`config.mk`:
```
export PLATFORM = ihp-sg13g2
export DESIGN_NAME = packetizer_nflit
export DESIGN_NICKNAME = d
export VERILOG_FILES = /design/src/rtl/noc_pkg.sv /design/src/rtl/pkt_out_reg.sv /design/src/rtl/packetizer_nflit.sv
export SDC_FILE = /design/constraint.sdc
export NUM_CORES = 1
export LEC_CHECK = 0
export BUFFER_PORTS_ARGS = -buffer_cell sg13g2_buf_2
export CORE_MARGIN = 22
export CORE_UTILIZATION = 45
export DETAILED_ROUTE_END_ITERATION = 6
export GPL_TIMING_DRIVEN = 0
export PLACE_DENSITY = 0.81
export SLEW_MARGIN = 20
export SYNTH_ARGS = -nofsm -noshare
export SYNTH_HDL_FRONTEND = slang
export SYNTH_SLANG_ARGS = --single-unit
```
`constraint.sdc`:
```
create_clock -name clk -period 0.9 [get_ports clk]
set_input_delay 0.09 -clock clk [delete_from_list [all_inputs] [get_ports clk]]
set_output_delay 0.09 -clock clk [all_outputs]
set_load 0.005 [all_outputs]
```
`src/rtl/noc_pkg.sv`:
```
// noc_pkg: shared definitions for NoC flit formatting.
//   Field offsets are bit positions counted down from the MSB of a flit.
//   The layout, MSB to LSB, is valid, head, tail, vc, payload.
//   payload_width() returns the number of payload bits per flit for a given
//   flit width and VC id width.
package noc_pkg;

    localparam int VALID_OFS = 0;
    localparam int HEAD_OFS  = 1;
    localparam int TAIL_OFS  = 2;
    localparam int HDR_BITS  = 3;   // valid + head + tail, VC field follows

    function automatic int payload_width(input int fw, input int v);
        return fw - HDR_BITS - v;
    endfunction

endpackage

```
`src/rtl/pkt_out_reg.sv`:
```
// pkt_out_reg: a single-entry valid/ready pipeline register.
//   clk, rst_n : clock, synchronous active-low reset
//   in_data    : word to load
//   in_valid   : in_data is valid
//   in_ready   : the register can take a word this cycle
//   out_data   : registered word; all-zero while out_valid=0
//   out_valid  : the register holds a word
//   out_ready  : downstream takes the word this cycle
module pkt_out_reg #(
    parameter int W = 36
) (
    input  logic         clk,
    input  logic         rst_n,
    input  logic [W-1:0] in_data,
    input  logic         in_valid,
    output logic         in_ready,
    output logic [W-1:0] out_data,
    output logic         out_valid,
    input  logic         out_ready
);

    logic [W-1:0] data_reg;
    logic         valid_reg;

    // An empty register, or one that drains this cycle, can load.
    assign in_ready = !valid_reg || out_ready;

    always_ff @(posedge clk) begin
        if (!rst_n) begin
            valid_reg <= 1'b0;
            data_reg  <= '0;
        end else if (in_valid && in_ready) begin
            valid_reg <= 1'b1;
            data_reg  <= in_data;
        end else if (out_ready) begin
            // Drained with nothing behind it: clear the data as well so that
            // an idle output always reads as zero.
            valid_reg <= 1'b0;
            data_reg  <= '0;
        end
    end

    assign out_data  = data_reg;
    assign out_valid = valid_reg;

endmodule

```
`src/rtl/packetizer_nflit.sv`:
```
// packetizer_nflit: builds an n-flit NoC packet from one user word.
//   clk, rst_n : clock, synchronous active-low reset
//   data_in    : payload word (WIDTH_IN)
//   valid_in   : data_in/dst_in/vc_in are valid
//   dst_in     : destination router address
//   vc_in      : virtual channel used for every flit
//   ready_out  : block accepts the input this cycle
//   data_out   : packet with all flits side by side, flit 0 (head) at the top
//   valid_out  : packet valid
//   ready_in   : downstream takes the packet this cycle
module packetizer_nflit
    import noc_pkg::*;
#(
    parameter int ADDRESS_WIDTH    = 4,
    parameter int VC_ADDRESS_WIDTH = 1,
    parameter int WIDTH_IN         = 12,
    parameter int WIDTH_OUT        = 36,
    parameter int NUM_FLITS        = 1
) (
    input  logic                        clk,
    input  logic                        rst_n,
    input  logic [WIDTH_IN-1:0]         data_in,
    input  logic                        valid_in,
    input  logic [ADDRESS_WIDTH-1:0]    dst_in,
    input  logic [VC_ADDRESS_WIDTH-1:0] vc_in,
    output logic                        ready_out,
    output logic [WIDTH_OUT-1:0]        data_out,
    output logic                        valid_out,
    input  logic                        ready_in
);

    localparam int V  = VC_ADDRESS_WIDTH;
    localparam int FW = WIDTH_OUT / NUM_FLITS;
    localparam int PW = payload_width(FW, V);
    localparam int SW = NUM_FLITS * PW;            // payload stream width
    localparam int HW = ADDRESS_WIDTH + WIDTH_IN;  // meaningful stream bits

    if ((NUM_FLITS < 1) || (NUM_FLITS > 3) || (WIDTH_OUT % NUM_FLITS != 0) ||
        (HW > SW)) begin : g_param_err
        $fatal(1, "packetizer_nflit: illegal parameter combination");
    end

    // Payload stream: destination then data, left-justified, zero padded.
    logic [SW-1:0]        stream;
    logic [WIDTH_OUT-1:0] packet;

    assign stream = SW'({dst_in, data_in}) << (SW - HW);

    for (genvar gi = 0; gi < NUM_FLITS; gi++) begin : g_flit
        localparam int MSB = WIDTH_OUT - 1 - gi * FW;
        assign packet[MSB - VALID_OFS]         = 1'b1;
        assign packet[MSB - HEAD_OFS]          = 1'(gi == 0);
        assign packet[MSB - TAIL_OFS]          = 1'(gi == NUM_FLITS - 1);
        assign packet[MSB - HDR_BITS -: V]     = vc_in;
        assign packet[MSB - HDR_BITS - V -: PW] = stream[SW - 1 - gi * PW -: PW];
    end

    pkt_out_reg #(
        .W(WIDTH_OUT)
    ) u_out_reg (
        .clk      (clk),
        .rst_n    (rst_n),
        .in_data  (packet),
        .in_valid (valid_in),
        .in_ready (ready_out),
        .out_data (data_out),
        .out_valid(valid_out),
        .out_ready(ready_in)
    );

endmodule

```
==> summary.md, run 1 <==
| Metric | Value |
|---|---|
| Register area share after synthesis | `50.6%` |
| Critical path arrival | `0.79 ns` |
| Worst VDD drop | `2.66 mV` |
| Worst Skew | `approximately 0.011 ns` |
| Final #Nets | `216` |
| Sink Count | `18` |
| Power Dens Cells | `649 nW/µm²` |
| Placer Congestion | `0.537` |
| Worst path slowest cell | `dfrbpq_2` |
| CP Data Required Time | `0.81 ns` |
| WL per Instance | `23.5 µm` |
| Clock root cell | `buf_2` |
| Metal4 wire length | `94 µm` |
| Wire length on Metal2 | `2.67 mm` |
| CTS buffer count | `5` |
| Worst skew pair latency | `0.19 ns` |
| Total GRT Usage | `5.61%` |
| Initial core utilization | `46.6%` |
| Area growth syn-to-layout | `47.8%` |
| Area leader, netlist | `dfrbpq_1` |
| # setup viols final | `0` |
| Syn avg cell area | `about 17 µm²` |
| Worst Max-Slew Pin Slew | `between 0.15 and 0.2 ns` |
| Yosys warns | `1` |
| Hold Crit Class | `in2reg` |
| Longest Clk Path Bufs | `2` |
| Count leader, synth | `buf_1` |
| Remaining routing DRC violations | `0` |
| Slew HR | `just over 90%` |
| Commonest cells post-synth | `19 x buf_1, 18 x dfrbpq_1, 17 x nand2_1, 17 x nand4_1, 17 x o21ai_1` |
| CP max FO | `3` |
| Vias in the first global route | `roughly 1000` |
| Max-fanout violation count | `0` |
| Setup CP Type | `reg2out` |
| Crit path launch type | `flop` |
| Worst-path clk slew | `0.06 ns` |
| Initial antenna violation count | `0` |
| DIE AREA | `11300 µm²` |
| 1st-pass router iterations | `4` |
| Sequential share of power | `around two thirds` |
| Synthesized area | `1740 µm²` |
| Max Cap Viol | `0` |
| Switching share of power | `17.7%` |
| LEAKAGE | `91.1 nW` |
| First-pass GRT wire length | `6.60 mm` |
| Top delay family on crit path | `buffers and inverters` |
| Status | `completed` |
| CP peak stage delay | `0.21 ns` |
| Hold Fails Final Rpt | `0` |
| Fin crit period | `0.881 ns` |
| Final period utilization | `97.9%` |
| Core Area | `3740 µm²` |
| R2R Setup Slk | `0.03 ns` |
| # IOs | `slightly below 60` |
| Sw Pwr | `around 0.30 mW` |
| Largest register FFs | `18` |
| DRT antenna net count | `0` |
| Multi-input logic area | `approximately 520 µm²` |
| Hold-fix buffer count after cts | `0` |
| Gate power share | `14.8%` |
| Post-route cell area | `between 2000 and 3000 µm²` |
| Die height | `roughly 110 µm` |
| Post-DP Area | `2400 µm²` |
| Yosys reg bits | `18` |
| Sum of buffers and inverters on the critical path | `4` |
| Row cnt | `16` |
| FF/Latch Area | `approximately 880 µm²` |
| Fillers | `187` |
| # diodes | `0` |
| Synth Instances | `105` |
| Chip width | `about 110 µm` |
| Share of cells above drive strength 1 | `31.8%` |
| Via count | `934` |
| Largest net degree at the start of global routing | `9` |
| # Taps | `0` |
| Routed WL | `around 4.6 mm` |
| CTS tree | `done` |
| Top post-synthesis cells by area | `dfrbpq_1 51%, nand4_1 11%, o21ai_1 8.8%` |
| Final Slew Violations | `0` |
| Metal3 wire len | `1.82 mm` |
| Power Total | `1.67 mW` |
| CP cell instances | `nand2b_1 > buf_8 > buf_16 > buf_16 > buf_8` |
| H-tree Lvls | `2` |
| Distinct cells, synth | `14` |
| Remaining global-route overflow | `0` |
| Cell-internal power | `~1.4 mW` |
| Vias/cell | `4.79` |
| Port-buffer cells | `40` |
| RSZ-0062 raised after global routing | `true` |
| Dominant synthesized flop cell | `dfrbpq_1` |
| DP Wirelength | `3.67 mm` |
| Max frequency | `1140 MHz` |
| Initial DRC Count | `40` |
| Worst setup EP type | `output pin` |
| Clock Power Share | `17.2%` |
| Yosys top cell area share | `50.6%` |
==> per-stage QoR <==
stage	cells	utilization, %	worst slack (ns)	hold slack [ns]	TNS [ns]
global route	195	68.8	-0.0460	0.0413	-0.0916
floorplan	137	-	0.192	0.190	0
detailed placement	185	64.0	-0.260	0.258	-2.03
CTS	193	66.7	0.00165	0.0543	0
global placement	177	62.5	0.160	0.257	0
finish	195	68.8	0.0191	0.0572	0
==> per-layer routing <==
metal	vias up	GRT usage [%]	part of all wire, %
Metal1	500	-	-
Metal2	412	15.4	58
Metal3	20	8.03	40
Metal4	2	0	2.1
Metal5	-	0	0.065
==> cell usage in the layout (no fill, tap or decap) <==
master and n:
tielo 16, nand4_1 17, nand2b_1 2, nand2_1 17
nand2b_2 2, dfrbpq_2 1, buf_1 26, o21ai_1 17
buf_8 5, buf_16 3, dfrbpq_1 17, tiehi 18
inv_1 2, buf_2 49, buf_4 2, and2_1 1
==> timing repair <==
action | in CTS | in global routing
setup buffers | 1 | 2
pin swaps | 3 | 4
endpoints found under the setup margin | 13 | 10
resized for setup | 8 | 5
==> power groups by stage <==
stage / registers (mW) / clock network [mW] / logic [mW]
final: 1.14 / 0.288 / 0.248
after global placement: 1.15 / 0 / 0.200
after floorplan: 1.15 / 0 / 0.122
after global routing: 1.14 / 0.331 / 0.272
after CTS: 1.14 / 0.291 / 0.225
after detailed placement: 1.15 / 0 / 0.214
==> cells by family after synthesis <==
logic type             Yosys count  share of synthesized area [%]
AO/OA/AOI/OAI                   17                           8.84
AND/OR/NAND/NOR                 39                           20.9
flip-flops                      18                           50.6
buffers and inverters           29                           18.8
other                            2                          0.832
==> final timing paths <==
| check | startpoint | end | cells after the start |
|---|---|---|---|
| worst min register to register | u_out_reg.out_data[30] | u_out_reg.out_data[30] | 2 |
| worst min-delay path | dst_in[3] | u_out_reg.out_data[31] | 3 |
| worst max-delay path | u_out_reg.out_data[34] | ready_out | 5 |
| worst max register to register | u_out_reg.out_data[34] | u_out_reg.out_data[26] | 7 |
==> area by class of cell <==
type,count,area share (%)
repair buffers,51,20.2
clock inverters,2,0.423
clock buffers,5,1.76
flip-flops and latches,18,34.3
multi-input cells,56,20.1
tie cells,34,9.58
plain buffers,29,13.6
==> worst reg2reg max path, delay by kind of cell, from the launching register on <==
| family | cells | stage delay (ns) |
|---|---|---|
| DFF | 1 | 0.20 |
| and+or+nand+nor | 2 | 0.16 |
| AOI/OAI and AO/OA | 1 | 0.08 |
| buffers and inverters | 4 | 0.29 |
No activity file was read; power rests on OpenSTA's default activity.
==> run 2, diff against run 1 <==
--- a/config.mk
+++ b/config.mk
@@ -5,12 +5,13 @@
 export SDC_FILE = /design/constraint.sdc
 export NUM_CORES = 1
 export LEC_CHECK = 0
+export ABC_AREA = 1
 export BUFFER_PORTS_ARGS = -buffer_cell sg13g2_buf_2
-export CORE_MARGIN = 22
-export CORE_UTILIZATION = 45
+export CORE_AREA = 22 22 85 88
 export DETAILED_ROUTE_END_ITERATION = 6
+export DIE_AREA = 0 0 107 110
 export GPL_TIMING_DRIVEN = 0
-export PLACE_DENSITY = 0.81
+export PLACE_DENSITY = 0.79
 export SLEW_MARGIN = 20
 export SYNTH_ARGS = -nofsm -noshare
 export SYNTH_HDL_FRONTEND = slang
==> run 2 against run 1 <==
Net effect: clock power grew 4%; flip-flop and latch count is the same; hold slack got worse by 0.022 ns; first-iteration DRC count fell by 28%; synthesized cell count is 2.9% lower; non-clock buffer count did not move; clock skew fell by 0.0075 ns; register-to-register slack improved by 0.06 ns; core utilization decreased by 5.2 points; global-route usage down 0.21 points; area after synthesis is 2.1% lower; largest cell class unchanged.
==> summary.md, run 2 <==
| Metric | Value |
|---|---|
| Largest net degree at the start of global routing | `9` |
| Initial DRC Count | `29` |
| Vias in the first global route | `approximately 930` |
| Max Cap Viol | `0` |
| Distinct cells, synth | `14` |
| Synth Instances | `102` |
| Cell-internal power | `1.36 mW` |
| R2R Setup Slk | `0.09 ns` |
| Max frequency | `1160 MHz` |
| Hold wc startpoint | `rst_n` |
| RSZ-0062 raised after global routing | `true` |
| Worst path slowest cell | `dfrbpq_2` |
| Setup_tns | `0 ns` |
| Via count | `894` |
| Longest Clk Path Bufs | `2` |
| Crit path launch type | `flop` |
| First-pass GRT wire length | `6.47 mm` |
| LEAKAGE | `110 nW` |
| Sink Count | `18` |
| CP max FO | `8` |
| Area growth syn-to-layout | `50.6%` |
| Final #Nets | `around 220` |
| Largest family of logic cells by synthesized area | `simple AND/OR/NAND/NOR gates` |
| # setup viols final | `0` |
| Yosys reg bits | `18` |
| Routed WL | `4.41 mm` |
| Xor-xnor portion of the synthesized cell area | `0%` |
| WL per Instance | `22.4 µm` |
| Worst-path clk slew | `0.06 ns` |
| Largest register FFs | `18` |
| Worst VDD drop | `a little under 3 mV` |
| Remaining routing DRC violations | `0` |
| FF/Latch Area | `884 µm²` |
| Hold-fix buffer count after cts | `0` |
| Worst path most repeated cell | `buf_8` |
| Worst Max-Slew Pin Slew | `roughly 0.24 ns` |
| Remaining global-route overflow | `0` |
| Initial antenna violation count | `0` |
| Share of cells above drive strength 1 | `39.1%` |
| Register area share after synthesis | `51.6%` |
| R2R depth | `7` |
| Most frequent cells in the layout | `46 x buf_2, 32 x buf_1, 18 x tiehi, 17 x nand3_1, 17 x dfrbpq_1` |
| CP cell instances | `nand2_2 > buf_8 > buf_8 > buf_16 > buf_8` |
| Placer Congestion | `0.532` |
| 1st-pass router iterations | `4` |
| Gate power share | `13.9%` |
| Hold Crit Class | `in2reg` |
| Metal3 wire len | `~1.8 mm` |
| Port-buffer cells | `around 40` |
| DRT antenna net count | `0` |
| Setup CP Type | `reg2out` |
| Clock root cell | `buf_2` |
| Sum of buffers and inverters on the critical path | `4` |
| CTS buffer count | `5` |
| Die height | `between 100 and 150 µm` |
| Sequential share of power | `between 60% and 70%` |
| Power Total | `1.67 mW` |
| Syn avg cell area | `16.7 µm²` |
| Reg2reg start | `u_out_reg.out_data[34]` |
| Switching share of power | `between 10% and 20%` |
| Yosys warns | `1` |
| Final Slew Violations | `0` |
| Worst skew pair latency | `0.20 ns` |
| Slew HR | `90.3%` |
| DIE AREA | `11800 µm²` |
| Count leader, synth | `buf_1` |
| Top post-synthesis cells by area | `dfrbpq_1 52%, a21oi_2 9.4%, nand3_1 9.0%` |
| Worst Skew | `0.00312 ns` |
| Power Dens Cells | `649 nW/µm²` |
| CP peak stage delay | `between 0.2 and 0.25 ns` |
| Status | `completed` |
| Sw Pwr | `0.309 mW` |
| Wire length on Metal2 | `between 2 and 3 mm` |
| Hold Fails Final Rpt | `0` |
| Fin crit period | `0.865 ns` |
| # diodes | `0` |
| H-tree Lvls | `2` |
| Commonest cells post-synth | `21 x buf_1, 18 x dfrbpq_1, 17 x nand3_1, 11 x a21oi_2, 11 x nand2_2` |
| Worst Hold End | `u_out_reg.out_data[28]` |
| Compound-Gate Fraction of Synth Area | `between 10 and 15%` |
| Fillers | `211` |
| Critical path arrival | `0.78 ns` |
| Reg2reg end | `u_out_reg.out_data[29]` |
| Total GRT Usage | `5.40%` |
| # IOs | `59` |
| DP Wirelength | `3.52 mm` |
| Top delay family on crit path | `buffers and inverters` |
| Multi-input logic area | `557 µm²` |
| Commonest non-fill, non-tap cell in the layout | `buf_2` |
| Area leader, netlist | `dfrbpq_1` |
| Final period utilization | `96.1%` |
| Chip width | `107 µm` |
| CP Data Required Time | `0.81 ns` |
| Max-fanout violation count | `0` |
| Yosys top cell area share | `51.6%` |
| Simple-gate share of the synthesized area | `19.0%` |
| Dominant synthesized flop cell | `dfrbpq_1` |
| Hold Path Depth | `3` |
| Vias/cell | `4.54` |
| CTS tree | `done` |
| # Taps | `0` |
| Initial core utilization | `42.3%` |
| Worst setup EP type | `output pin` |
| Synthesized area | `1710 µm²` |
| Clock Power Share | `about 18%` |
| Metal4 wire length | `57 µm` |
| Post-synthesis mux area share | `0%` |
| Core Area | `4040 µm²` |
| Row cnt | `17` |
run 2: final cells by class:
class	instances	area share, %
flip-flops and latches	18	34.4
repair buffers	56	21.7
multi-input cells	54	21.7
tie cells	34	9.60
plain buffers	24	9.53
clock buffers	5	1.76
inverters	4	0.917
clock inverters	2	0.423
run 2: worst max path at each step:
stage	cells past startpoint	end	startpoint
6_report	5	ready_out	u_out_reg.out_data[34]
5_1_grt	5	ready_out	u_out_reg.out_data[34]
4_1_cts	5	ready_out	u_out_reg.out_data[34]
3_5_place_dp	7	u_out_reg.out_data[26]	valid_in
3_3_place_gp	5	u_out_reg.out_data[20]	u_out_reg.out_data[34]
2_1_floorplan	5	u_out_reg.out_data[17]	u_out_reg.out_data[34]
run 2: kinds of logic after synthesis:
kind of cell / count (synthesis)
compound gates: 19
simple gates: 35
other cells: 2
flops: 18
buf+inv: 28
run 2: routing by layer:
layer,global-route usage (%),part of all wire [%],up-vias
Metal5,0,0,-
Metal3,7.39,40,10
Metal4,0,1.3,0
Metal2,15.1,58,398
Metal1,-,-,486
run 2: power by group through the flow:
| stage | Sequential, mW | Clock, mW | Combinational (mW) |
|---|---|---|---|
| CTS | 1.14 | 0.305 | 0.212 |
| global placement | 1.15 | 0 | 0.187 |
| finish | 1.14 | 0.300 | 0.233 |
| floorplan | 1.15 | 0 | 0.108 |
| detailed placement | 1.15 | 0 | 0.198 |
| global route | 1.14 | 0.340 | 0.259 |
run 2: what timing repair did:
action,CTS,global route
setup endpoints to repair,9,7
resized for setup,7,6
pin swaps,1,2
setup buffers,8,1
run 2: through the flow:
step	setup slack, ns	hold slack [ns]	std cells	area (µm²)	utilization, %
final	0.0348	0.0349	197	2570	63.6
after global routing	-0.0188	0.0219	197	2570	63.6
after CTS	0.00977	0.0338	197	2500	62.0
after detailed placement	-0.260	0.244	182	2360	58.5
after global placement	0.0799	0.274	175	2310	57.2
after floorplan	0.150	0.205	134	1940	-
run 2: worst reg2reg max path: cells and delay by family, from the launching register on:
| kind | cells | stage delay, ns |
|---|---|---|
| simple gates | 2 | 0.12 |
| compound gates | 1 | 0.09 |
| buf+inv | 4 | 0.29 |
| flops | 1 | 0.20 |
